## config.mk

```make
export PLATFORM = ihp-sg13g2
export DESIGN_NAME = store_data_aligner
export DESIGN_NICKNAME = d
export VERILOG_FILES = /design/src/rtl/store_data_aligner.sv
export SDC_FILE = /design/constraint.sdc
export NUM_CORES = 1
export LEC_CHECK = 0
export ABC_AREA = 0
export BUFFER_PORTS_ARGS = -buffer_cell sg13g2_buf_2
export CAP_MARGIN = 25
export CORE_UTILIZATION = 34
export CTS_CLUSTER_DIAMETER = 30
export DETAILED_ROUTE_END_ITERATION = 8
export PLACE_DENSITY = 0.63
export SYNTH_ARGS = -nofsm -noshare
export SYNTH_HDL_FRONTEND = slang
export SYNTH_SLANG_ARGS = --single-unit
```

## constraint.sdc

```tcl
create_clock -name i_clk -period 2.9 [get_ports i_clk]
set_input_delay 0.58 -clock i_clk [delete_from_list [all_inputs] [get_ports i_clk]]
set_output_delay 0.58 -clock i_clk [all_outputs]
set_load 0.02 [all_outputs]
```

## src/rtl/store_data_aligner.sv

```systemverilog
// Store aligner: lane-shifts sb/sh/sw data into word writes, splitting boundary-crossing stores in two.
// Latency: accept->mem_req 1 cycle; done 1 cycle after last ack. Backpressure: st_ready low while busy, beats wait on mem_ack.
module store_data_aligner #(
    parameter int ADDR_W = 32
) (
    input  logic              i_clk,
    input  logic              i_rst_n,
    input  logic              i_st_valid,
    output logic              o_st_ready,
    input  logic [2:0]        i_st_type,
    input  logic [ADDR_W-1:0] i_st_addr,
    input  logic [31:0]       i_st_data,
    output logic              o_mem_req,
    output logic [ADDR_W-1:0] o_mem_addr,
    output logic [31:0]       o_mem_wdata,
    output logic [3:0]        o_mem_be,
    input  logic              i_mem_ack,
    output logic              o_st_done,
    output logic              o_st_split
);

    localparam logic [1:0] S_IDLE  = 2'd0;
    localparam logic [1:0] S_BEAT0 = 2'd1;
    localparam logic [1:0] S_BEAT1 = 2'd2;
    localparam logic [1:0] S_DONE  = 2'd3;

    logic [1:0]        r_state;
    logic              r_mem_req;
    logic [ADDR_W-1:0] r_mem_addr;
    logic [31:0]       r_mem_wdata;
    logic [3:0]        r_mem_be;
    logic              r_st_split;
    logic [31:0]       r_b1_wdata;
    logic [3:0]        r_b1_be;

    logic [1:0]        w_off;
    logic [3:0]        w_base;
    logic [31:0]       w_d;
    logic              w_type_ok;
    logic [7:0]        w_mask8;
    logic [63:0]       w_data64;
    logic [ADDR_W-1:0] w_word_addr;

    always_comb begin
        w_base    = 4'b0000;
        w_d       = 32'h0;
        w_type_ok = 1'b0;
        case (i_st_type)
            3'b001: begin w_base = 4'b0001; w_d = {24'h0, i_st_data[7:0]};  w_type_ok = 1'b1; end
            3'b010: begin w_base = 4'b0011; w_d = {16'h0, i_st_data[15:0]}; w_type_ok = 1'b1; end
            3'b011: begin w_base = 4'b1111; w_d = i_st_data;                w_type_ok = 1'b1; end
            default: ;
        endcase
        w_off       = i_st_addr[1:0];
        w_mask8     = {4'b0000, w_base} << w_off;
        w_data64    = {32'h0, w_d} << {w_off, 3'b000};
        w_word_addr = {i_st_addr[ADDR_W-1:2], 2'b00};
    end

    always_ff @(posedge i_clk) begin
        if (!i_rst_n) begin
            r_state     <= S_IDLE;
            r_mem_req   <= 1'b0;
            r_mem_addr  <= '0;
            r_mem_wdata <= 32'h0;
            r_mem_be    <= 4'b0000;
            r_st_split  <= 1'b0;
            r_b1_wdata  <= 32'h0;
            r_b1_be     <= 4'b0000;
        end else begin
            case (r_state)
                S_IDLE: begin
                    if (i_st_valid) begin
                        if (w_type_ok) begin
                            r_state     <= S_BEAT0;
                            r_mem_req   <= 1'b1;
                            r_mem_addr  <= w_word_addr;
                            r_mem_wdata <= w_data64[31:0];
                            r_mem_be    <= w_mask8[3:0];
                            r_st_split  <= |w_mask8[7:4];
                            r_b1_wdata  <= w_data64[63:32];
                            r_b1_be     <= w_mask8[7:4];
                        end else begin
                            // Unknown store type completes without touching memory
                            r_state    <= S_DONE;
                            r_st_split <= 1'b0;
                        end
                    end
                end
                S_BEAT0: begin
                    if (i_mem_ack) begin
                        if (r_st_split) begin
                            r_state     <= S_BEAT1;
                            r_mem_addr  <= r_mem_addr + ADDR_W'(4);
                            r_mem_wdata <= r_b1_wdata;
                            r_mem_be    <= r_b1_be;
                        end else begin
                            r_state   <= S_DONE;
                            r_mem_req <= 1'b0;
                        end
                    end
                end
                S_BEAT1: begin
                    if (i_mem_ack) begin
                        r_state   <= S_DONE;
                        r_mem_req <= 1'b0;
                    end
                end
                default: begin
                    r_state    <= S_IDLE;
                    r_st_split <= 1'b0;
                end
            endcase
        end
    end

    assign o_st_ready  = (r_state == S_IDLE);
    assign o_st_done   = (r_state == S_DONE);
    assign o_st_split  = r_st_split;
    assign o_mem_req   = r_mem_req;
    assign o_mem_addr  = r_mem_addr;
    assign o_mem_wdata = r_mem_wdata;
    assign o_mem_be    = r_mem_be;

endmodule

```

Word level (Yosys, flattened, before mapping)
Cells that the tools add are included.

storage, ports and cells
  register bits after elaboration = 108
  output and inout port bits = 72
  input bits = 71
  logic and storage cells = 68

operators by class
  mux-type cells = 33
  reduce and logical (&&, ||, !) cells = 11
  $add $sub $neg = 1
  bitwise gates (word level) = 1
  equal/unequal tests = 12
  shift operators = 2

operators with widths
  cell                                                              count
  32-bit 2-to-1 mux                                                 8
  32-bit case mux with 2 select lines                               2
  32-bit case mux with 3 select lines                               1
  32-bit by 5-bit left shift with 64-bit output                     1
  32-bit by 3-bit adder with 32-bit output (second input constant)  1
  4-bit 2-to-1 mux                                                  4
  4-bit case mux with 3 select lines                                1
  2-bit != test (second input constant)                             5
  1-bit 2-to-1 mux                                                  9
  2-bit 2-to-1 mux                                                  4
  4-bit case mux with 2 select lines                                1
  4-bit by 2-bit left shift with 8-bit output                       1
  3-bit by 2-bit == test with 1-bit output (second input constant)  2
  2-bit case mux with 3 select lines                                1
  3-bit AND reduction                                               2
  6-bit AND reduction                                               1
  5-bit AND reduction                                               1
  2-bit == test (second input constant)                             2
  4-bit OR reduction                                                1
  3-bit by 1-bit == test with 1-bit output (second input constant)  1
  1-bit case mux with 3 select lines                                1
  3-bit nonzero test                                                1
  3-bit OR reduction                                                1
  2-bit by 1-bit == test with 1-bit output (second input constant)  1
  other kinds (7)                                                   7

Longest topological paths before layout
Gate-level depths: netlist (run 1).

  word-level depth = 7
  depth in mapped cells = 9
  depth with buffers taken out = 5

Worst setup path after synthesis (run 1)
No wires, ideal clock.

  kind = input to register
  start point = input port i_st_type[1]
  end point = register r_b1_wdata[16]
  stages = 8
  setup slack = 1.347 ns
  path buffers = 3
  arrival time = 1.430 ns
  required time = 2.777 ns
  setup time = 0.123 ns
  cell sequence = or2_1 buf_2 nand4_1 buf_4 buf_8 nor4_2 a22oi_1 nor2_1

on the way
  cells in the longest elaborated chain, start to end = 4
  elaborated cells between the ends (all ways) = 8
  classes of those cells = eq/ne: 3; shift: 1; mux: 2; reduce/logical: 2

RTL lines
  what                                                                                   line  source
  start: declaration                                                                     10    input logic [2:0] i_st_type,
  branches (longest 4 deep; another with 32-bit by 5-bit left shift with 64-bit output)  n/a
  end signal: assignment                                                                 81    r_b1_wdata <= w_data64[63:32];
  end: declaration                                                                       33    logic [31:0] r_b1_wdata;

Several ways; the timed one is not identified.
A chain may end at the register's enable or synchronous reset.

Worst setup path after layout (run 1)
  start point = input port i_st_type[0]
  end point = register r_mem_wdata[24], in the netlist o_mem_wdata[24]

on the way
  cells in the longest elaborated chain, start to end = 6
  elaborated cells between the ends (all ways) = 12
  classes of those cells = eq/ne: 4; shift: 1; mux: 5; reduce/logical: 2

RTL lines
  what                                                                                                  line  source
  3-bit by 2-bit == test with 1-bit output or 3-bit by 1-bit == test with 1-bit output (tied branches)  48    case (i_st_type)
  32-bit case mux with 3 select lines                                                                   48
  32-bit by 5-bit left shift with 64-bit output                                                         56    w_data64 = {32'h0, w_d} << {w_off, 3'b000};
  32-bit 2-to-1 mux                                                                                     74    if (w_type_ok) begin
  32-bit 2-to-1 mux                                                                                     73    if (i_st_valid) begin
  32-bit case mux with 2 select lines                                                                   71    case (r_state)
  end signal: assignment                                                                                78    r_mem_wdata <= w_data64[31:0];
  end signal: assignment                                                                                95    r_mem_wdata <= r_b1_wdata;
  end: declaration                                                                                      30    logic [31:0] r_mem_wdata;

Several ways; a longest one is shown, not always the timed one. The select of a mux whose other input is x is not followed.

==> impl_metrics.json, run 1 <==
{
  "slew_headroom_pct": 80.9,
  "area_growth_pct": 26.7,
  "cts_setup_buffers": 0,
  "route.detailed.drc": 0,
  "htreeDepth": 4,
  "multi_input_area_um2": 4890,
  "final_cell_area_um2": 13100,
  "ys_types": 32,
  "hold_buffers": 0,
  "drv_fanout": 1,
  "grt_first_pass_wirelength_um": 42000,
  "reg2reg_from": "r_state[0]$_SDFFE_PN0P_",
  "yosys.area_share.simple_pct": 22.1,
  "synth_common_cells": "dfrbpq_1 (97), o21ai_1 (87), nor2_1 (72)",
  "rsz0062_at_grt": "false",
  "synth_compound_gate_area_share_pct": 23.0,
  "die_x_um": 210,
  "clock_latency_ns": 0.31,
  "critPathCapture": "o_mem_wdata[24]$_SDFFE_PN0P_",
  "grt_pass1_vias": 5993,
  "yosysWarnings": 1,
  "r2r_slack_ns": 1.23,
  "synth-xor-area-share_pct": 0,
  "drive_gt1_share_pct": 17.1,
  "synth_comb_area_leader": "compound AO/OA/AOI/OAI gates",
  "status": "finished with violations",
  "clockBufferDepth": 2,
  "setup.worst_path.start": "i_st_type[0]",
  "finClkSkew_ns": 0.0142,
  "regArea_um2": 4750,
  "synth_top_area_share_pct": 45.9,
  "setup-tns-final_ns": 0,
  "dpl-instance-area_um2": 12300,
  "violations": "fanout limit",
  "synth_area_leaders": "dfrbpq_1 (46%), o21ai_1 (7.6%), a22oi_1 (6.8%)",
  "muxShareOfSynthArea_pct": 2.10,
  "final_nets": 1016,
  "diodes": 0,
  "wl_per_cell_um": 29.2,
  "die_area_um2": 43900,
  "rr_endpoint": "o_mem_wdata[24]$_SDFFE_PN0P_",
  "die_h_um": 210,
  "drt_wl_total_um": 27900,
  "peakVddDrop_mv": 4.47,
  "synth_most_common_cell": "dfrbpq_1",
  "clockRootBuffer": "buf_8",
  "clk_pin_slew_ns": 0.03,
  "gp_congestion": 0.536,
  "cts_sinks": 97,
  "syn_inst": 680,
  "worst-slew-pin-transition_ns": 0.480,
  "reg2reg_depth": 9,
  "drv_cap": 0,
  "core_area_um2": 29600,
  "cts_tree": "done",
  "ioPinCount": 143,
  "ys_seq_area_share_pct": 45.9,
  "n_fill_cell": 1855,
  "fmax_mhz": 559,
  "min_path_type": "reg2reg",
  "hold_viol": 0,
  "overflow": 0,
  "synth_area_um2": 10400,
  "critPathMaxFanout": 8,
  "drt-pass1-iter-count": 4,
  "power_density_nw_per_um2": 274,
  "synth_ff_type": "dfrbpq_1",
  "end_kind": "flop",
  "via_per_inst": 6.04,
  "avgSynthCellArea_um2": 15.2,
  "setup-violations-final": 0,
  "portBuffers": 140,
  "ctsResizeCount": 0,
  "dp_cells": 926,
  "cts_buffers": 17,
  "setup_slack_ns": 1.11,
  "start_util_pct": 34.9,
  "stdcell_count": 958,
  "start_kind": "input pin",
  "dr_total_vias": 5785,
  "ant_nets": 0,
  "antenna_found_initial": 0,
  "fin_crit_sh_pct": 61.7,
  "criticalPathCategory": "in2reg",
  "required_ns": 3.09,
  "yosysTopAreaCell": "dfrbpq_1",
  "slew_violations": 0,
  "taps": 0,
  "grt_start_max_net_pins": 17,
  "arrival_ns": 1.98,
  "p_leak_uw": 1.09,
  "total_power_uw": 3600,
  "drt_iter0_drc": 336,
  "ys_seq_elements": 97,
  "grt_usage_pct": 8.42,
  "row_count": 45,
  "hpwlAfterDp_um": 22800,
  "final.min_clock_period_ns": 1.79,
  "place_ws_ns": 0.830
}
## metrics by stage
step | util (%) | hold WS [ns]
global route | 44.3 | 0.325
finish | 44.3 | 0.301
CTS | 44.3 | 0.306
global placement | 41.5 | 0.292
detailed placement | 41.5 | 0.298
floorplan | - | 0.279
## power breakdown
part / internal [µW] / switching (µW) / total (µW)
clock network: 842 / 431 / 1270
registers: 1890 / 35.9 / 1930
logic: 142 / 254 / 396
## layer usage
layer / GRT usage, % / vias to the layer above / routed length (µm)
Metal4: 0.140 / 0 / 640
Metal1: - / 3005 / -
Metal2: 19.3 / 2663 / 13500
Metal5: 0 / - / 0
Metal3: 14.7 / 117 / 13700
## flip-flops by register name (all words and copies together), names as in the netlist
register and count:
o_mem_req 1, o_mem_wdata 32, r_b1_be 3, r_b1_wdata 24
o_mem_be 4, o_mem_addr 30, r_state 2, o_st_split 1
## worst min-delay path by stage
stage	start	end	slack, ns	cells after the start
floorplan	r_b1_be[0]$_SDFFE_PN0P_	r_b1_be[0]$_SDFFE_PN0P_	0.28	2
CTS	r_b1_be[0]$_SDFFE_PN0P_	r_b1_be[0]$_SDFFE_PN0P_	0.31	2
detailed placement	r_b1_be[0]$_SDFFE_PN0P_	r_b1_be[0]$_SDFFE_PN0P_	0.30	2
finish	r_b1_be[0]$_SDFFE_PN0P_	r_b1_be[0]$_SDFFE_PN0P_	0.30	2
global placement	r_b1_be[0]$_SDFFE_PN0P_	r_b1_be[0]$_SDFFE_PN0P_	0.29	2
global route	r_b1_be[0]$_SDFFE_PN0P_	r_b1_be[0]$_SDFFE_PN0P_	0.33	2
## critical path: stages
cell	delay, ns
buf_2	0.09
or2_1	0.13
nand4_1	0.25
buf_1	0.20
buf_1	0.17
buf_1	0.17
buf_1	0.15
a22oi_1	0.10
o21ai_1	0.07
nor2b_1	0.08
## layout make-up
cell class                      count  area share, %
Multi-Input combinational cell    496           37.3
Sequential cell                    97           36.2
Clock buffer                       17           5.71
Timing Repair Buffer              222           14.2
Inverter                           12          0.498
Clock inverter                     15          0.622
Tie cell                           99           5.47
## placed cells by master, fill, tap and decap left out, drive strengths merged
cell type    n
buf        239
dfrbpq      97
tiehi       97
o21ai       87
nor2        73
a22oi       65
a21oi       58
nor3        37
inv         27
nand2       24
a221oi      22
nor2b       20
nand4       15
and2        14
nand3       13
mux2        12
or2         10
nand3b      10
nor4         9
and4         8
nand2b       7
and3         6
a21o         3
or4          2
tielo        2
or3          1
## kinds of logic (layout without fill, tap and decap cells)
family | after synthesis | count (layout)
other | 2 | 99
DFF | 97 | 97
muxes | 12 | 12
and+or+nand+nor | 249 | 249
AOI/OAI and AO/OA | 235 | 235
buffers and inverters | 85 | 266
No activity file was read; power rests on OpenSTA's default activity.
==> run 2: changes to the inputs <==
--- a/config.mk
+++ b/config.mk
@@ -11,7 +11,7 @@
 export CORE_UTILIZATION = 34
 export CTS_CLUSTER_DIAMETER = 30
 export DETAILED_ROUTE_END_ITERATION = 8
-export PLACE_DENSITY = 0.63
+export PLACE_DENSITY = 0.65
 export SYNTH_ARGS = -nofsm -noshare
 export SYNTH_HDL_FRONTEND = slang
 export SYNTH_SLANG_ARGS = --single-unit
==> constraint.sdc (replaced) <==
create_clock -name i_clk -period 1.5 [get_ports i_clk]
set_input_delay 0.3 -clock i_clk [delete_from_list [all_inputs] [get_ports i_clk]]
set_output_delay 0.3 -clock i_clk [all_outputs]
set_load 0.02 [all_outputs]
==> impl_metrics.json, run 2 (same netlist as run 1, synthesis figures left out) <==
{
  "final.min_clock_period_ns": 1.39,
  "criticalPathCategory": "reg2reg",
  "slew_violations": 0,
  "dpl-instance-area_um2": 12700,
  "core_area_um2": 29600,
  "cts_tree": "done",
  "required_ns": 1.68,
  "htreeDepth": 4,
  "slew_headroom_pct": 88.3,
  "final_cell_area_um2": 13600,
  "grt_pass1_vias": 6127,
  "multi_input_area_um2": 4890,
  "min_to": "o_mem_addr[31]$_SDFFE_PN0P_",
  "drive_gt1_share_pct": 19.3,
  "drt_iter0_drc": 422,
  "status": "finished with violations",
  "arrival_ns": 1.57,
  "overflow": 0,
  "dr_total_vias": 6092,
  "die_x_um": 210,
  "peakVddDrop_mv": 6.97,
  "diodes": 0,
  "rr_endpoint": "o_mem_wdata[12]$_SDFFE_PN0P_",
  "p_leak_uw": 1.07,
  "ant_nets": 0,
  "antenna_found_initial": 0,
  "cts_sinks": 97,
  "ioPinCount": 143,
  "clk_pin_slew_ns": 0.03,
  "fin_crit_sh_pct": 92.5,
  "area_growth_pct": 31.1,
  "drt_wl_total_um": 28700,
  "critPathMaxFanout": 8,
  "fmax_mhz": 721,
  "hp-start": "i_st_addr[31]",
  "r2r_slack_ns": 0.11,
  "min_path_type": "in2reg",
  "end_kind": "flop",
  "setup-violations-final": 0,
  "layout_common_cells": "buf_2 (158), dfrbpq_1 (97), tiehi (97)",
  "worst-slew-pin-transition_ns": 0.294,
  "hpwlAfterDp_um": 23400,
  "start_kind": "flop",
  "hold_buffers": 0,
  "clockRootBuffer": "buf_8",
  "wl_per_cell_um": 28.7,
  "die_area_um2": 43900,
  "hold_viol": 0,
  "via_per_inst": 6.09,
  "clock_latency_ns": 0.30,
  "clockBufferDepth": 2,
  "grt_start_max_net_pins": 17,
  "reg2reg_depth": 6,
  "finClkSkew_ns": 0.00471,
  "cts_buffers": 17,
  "route.detailed.drc": 0,
  "rsz0062_at_grt": "false",
  "power_density_nw_per_um2": 517,
  "drv_cap": 0,
  "taps": 0,
  "violations": "fanout limit",
  "gp_congestion": 0.525,
  "row_count": 45,
  "grt_usage_pct": 8.68,
  "start_util_pct": 34.9,
  "reg2reg_from": "r_state[0]$_SDFFE_PN0P_",
  "setup-tns-final_ns": 0,
  "portBuffers": 140,
  "final_nets": 1058,
  "final_common_cell": "buf_2",
  "hold_depth": 3,
  "largest_reg_flops": 32,
  "drt-pass1-iter-count": 5,
  "regArea_um2": 4750,
  "drv_fanout": 1,
  "die_h_um": 210,
  "n_fill_cell": 1816,
  "grt_first_pass_wirelength_um": 43200
}
run 2: cell count changes in the layout (fill, tap and decap cells not counted), sizes merged:
cell  change
buf      +42
run 2: per-stage QoR:
step / worst slack, ns / util [%] / cells / hold slack (ns) / power (µW)
final: 0.113 / 45.8 / 1000 / 0.194 / 7020
after global routing: 0.00760 / 45.8 / 1000 / 0.172 / 7240
after CTS: 0.121 / 45.8 / 1000 / 0.170 / 7050
after detailed placement: 0.0696 / 43.0 / 968 / 0.297 / 4580
after global placement: 0.101 / 43.0 / 968 / 0.292 / 4570
after floorplan: 0.147 / - / 777 / 0.279 / 4210
run 2: worst max path at each step:
stage / from / endpoint / slack [ns] / cells past startpoint
3_3_place_gp: i_st_type[0] / r_b1_wdata[5]$_SDFFE_PN0P_ / 0.10 / 7
6_report: r_state[0]$_SDFFE_PN0P_ / o_mem_wdata[12]$_SDFFE_PN0P_ / 0.11 / 6
5_1_grt: r_state[0]$_SDFFE_PN0P_ / o_mem_wdata[14]$_SDFFE_PN0P_ / 0.008 / 6
2_1_floorplan: o_mem_addr[4]$_SDFFE_PN0P_ / o_mem_addr[17]$_SDFFE_PN0P_ / 0.15 / 8
4_1_cts: o_mem_addr[18]$_SDFFE_PN0P_ / o_mem_addr[30]$_SDFFE_PN0P_ / 0.12 / 6
3_5_place_dp: i_st_type[1] / o_mem_wdata[31]$_SDFFE_PN0P_ / 0.07 / 10
run 2: area by class of cell:
cell class | count | share of cell area [%]
clock buffers | 17 | 5.52
tie cells | 99 | 5.29
clock inverters | 15 | 0.601
repair buffers | 264 | 17.1
inverters | 12 | 0.481
flip-flops and latches | 97 | 35.0
multi-input cells | 496 | 36.0
run 2: where the power goes:
part	switching (µW)	internal (µW)
Combinational	515	315
Sequential	62.6	3660
Clock	833	1630
run 2: repair_timing:
action                                 CTS  global route
setup buffers                            0             0
resized for setup                        0             1
setup endpoints to repair                0             1
endpoints found under the hold margin    0             0
run 2: worst max-delay path: stages (launching register included):
cell	delay, ns
dfrbpq_1	0.25
nor2b_1	0.30
buf_2	0.20
buf_1	0.18
a22oi_1	0.11
o21ai_1	0.09
nor2b_1	0.13
run 2: layer usage:
layer   global-route usage (%)  wire [µm]  vias up
Metal3                    14.8      13800      205
Metal1                       -          -     3102
Metal4                  0.0400       1080        2
Metal5                       0          5        -
Metal2                    20.4      13900     2783
==> run 3: changes to the inputs <==
--- a/config.mk
+++ b/config.mk
@@ -12,6 +12,7 @@
 export CTS_CLUSTER_DIAMETER = 30
 export DETAILED_ROUTE_END_ITERATION = 8
 export PLACE_DENSITY = 0.65
+export RECOVER_POWER = 50
 export SYNTH_ARGS = -nofsm -noshare
 export SYNTH_HDL_FRONTEND = slang
 export SYNTH_SLANG_ARGS = --single-unit
==> impl_metrics.json, run 3 (same netlist as run 1, synthesis figures left out) <==
{
  "status": "finished with violations",
  "violations": "fanout limit",
  "cts_setup_buffers": 0,
  "final.min_clock_period_ns": 1.39,
  "power_density_nw_per_um2": 520,
  "final_common_cell": "buf_1",
  "cts_buffers": 17,
  "route.detailed.drc": 0,
  "criticalPathCategory": "reg2reg",
  "portBuffers": 140,
  "grt_usage_pct": 8.68,
  "drive_gt1_share_pct": 12.1,
  "grt_start_max_net_pins": 17,
  "drt_iter0_drc": 454,
  "fin_crit_sh_pct": 92.6,
  "cts_sinks": 97,
  "reg2reg_from": "r_state[0]$_SDFFE_PN0P_",
  "largest_reg_flops": 32,
  "peakVddDrop_mv": 6.96,
  "wirelength_metal2_um": 13700,
  "gp_congestion": 0.525,
  "via_per_inst": 6.15,
  "worst-slew-pin-transition_ns": 0.284,
  "n_fill_cell": 1850,
  "drt_wl_total_um": 28600,
  "layout_common_cells": "buf_1 (168), dfrbpq_1 (97), tiehi (97)",
  "row_count": 45,
  "finClkSkew_ns": 0.00445,
  "p_leak_uw": 1.07,
  "arrival_ns": 1.57,
  "antenna_found_initial": 0,
  "hp-start": "i_st_addr[31]",
  "dpl-instance-area_um2": 12700,
  "hold_depth": 3,
  "setup-violations-final": 0,
  "required_ns": 1.68,
  "dp_cells": 968,
  "rr_endpoint": "o_mem_wdata[12]$_SDFFE_PN0P_",
  "ioPinCount": 143,
  "drt-pass1-iter-count": 5,
  "grt_first_pass_wirelength_um": 43200,
  "clockRootBuffer": "buf_8",
  "dr_total_vias": 6145,
  "regArea_um2": 4750,
  "rsz0062_at_grt": "false",
  "wl_per_cell_um": 28.6,
  "die_area_um2": 43900,
  "overflow": 0,
  "diodes": 0,
  "r2r_slack_ns": 0.11,
  "core_area_um2": 29600,
  "setup_slack_ns": 0.110,
  "taps": 0,
  "multi_input_area_um2": 4890,
  "hold_viol": 0,
  "drv_cap": 0,
  "stdcell_count": 1000,
  "place_ws_ns": 0.0696,
  "critPathMaxFanout": 8,
  "drv_fanout": 1,
  "wl_metal4_um": 1110,
  "min_to": "o_mem_addr[31]$_SDFFE_PN0P_",
  "die_h_um": 210,
  "htreeDepth": 4,
  "clockBufferDepth": 2,
  "clk_pin_slew_ns": 0.03,
  "clock_latency_ns": 0.30,
  "whs_ns": 0.193,
  "final_nets": 1058,
  "end_kind": "flop",
  "final_cell_area_um2": 13400,
  "die_x_um": 210,
  "slew_headroom_pct": 88.7,
  "slew_violations": 0,
  "start_kind": "flop",
  "wl_metal3_um": 13700,
  "hpwlAfterDp_um": 23400,
  "area_growth_pct": 29.8,
  "grt_pass1_vias": 6127,
  "fmax_mhz": 720,
  "setup-tns-final_ns": 0,
  "hold_buffers": 0,
  "cts_tree": "done",
  "start_util_pct": 34.9,
  "reg2reg_depth": 6,
  "min_path_type": "in2reg",
  "ant_nets": 0
}
## run 3: critical path: stages (launching register included)
cell and delay (ns):
dfrbpq_1 0.25, nor2b_1 0.30, buf_2 0.20, buf_1 0.18
a22oi_1 0.11, o21ai_1 0.08, nor2b_1 0.13
## run 3: power by group
group          switching, µW  internal (µW)  total (µW)
logic                    513            291         805
clock network            829           1630        2460
registers               60.9           3660        3720
## run 3: how the worst max path moves through the flow
stage                     slack, ns                        start                           end
after CTS                      0.12  o_mem_addr[18]$_SDFFE_PN0P_   o_mem_addr[30]$_SDFFE_PN0P_
after global placement         0.10                 i_st_type[0]    r_b1_wdata[5]$_SDFFE_PN0P_
after detailed placement       0.07                 i_st_type[1]  o_mem_wdata[31]$_SDFFE_PN0P_
after floorplan                0.15   o_mem_addr[4]$_SDFFE_PN0P_   o_mem_addr[17]$_SDFFE_PN0P_
final                          0.11      r_state[0]$_SDFFE_PN0P_  o_mem_wdata[12]$_SDFFE_PN0P_
after global routing          0.008      r_state[0]$_SDFFE_PN0P_  o_mem_wdata[14]$_SDFFE_PN0P_
## run 3: repair_timing
action                     CTS  global route
gates resized for setup      0             1
hold endpoints to repair     0             0
setup endpoints to repair    0             1
## run 3: metrics by stage
step                      total power (µW)  util [%]
final                                 6980      45.4
after global routing                  7210      45.4
after detailed placement              4580      43.0
after global placement                4570      43.0
after CTS                             7050      45.8
after floorplan                       4210         -
## run 3: cell type report
cell class / count / share of cell area, %
multi-input combinational: 496 / 36.4
sequential: 97 / 35.3
timing repair buffer: 264 / 16.2
clock buffer: 17 / 5.57
tie: 99 / 5.34
clock inverter: 15 / 0.607
inverter: 12 / 0.486
## run 3: routing by layer
layer | track usage [%] | vias up | share of wire, %
Metal3 | 14.8 | 216 | 48
Metal2 | 20.4 | 2822 | 48
Metal4 | 0.0400 | 8 | 3.9
Metal5 | 0 | - | 0.21
Metal1 | - | 3099 | -
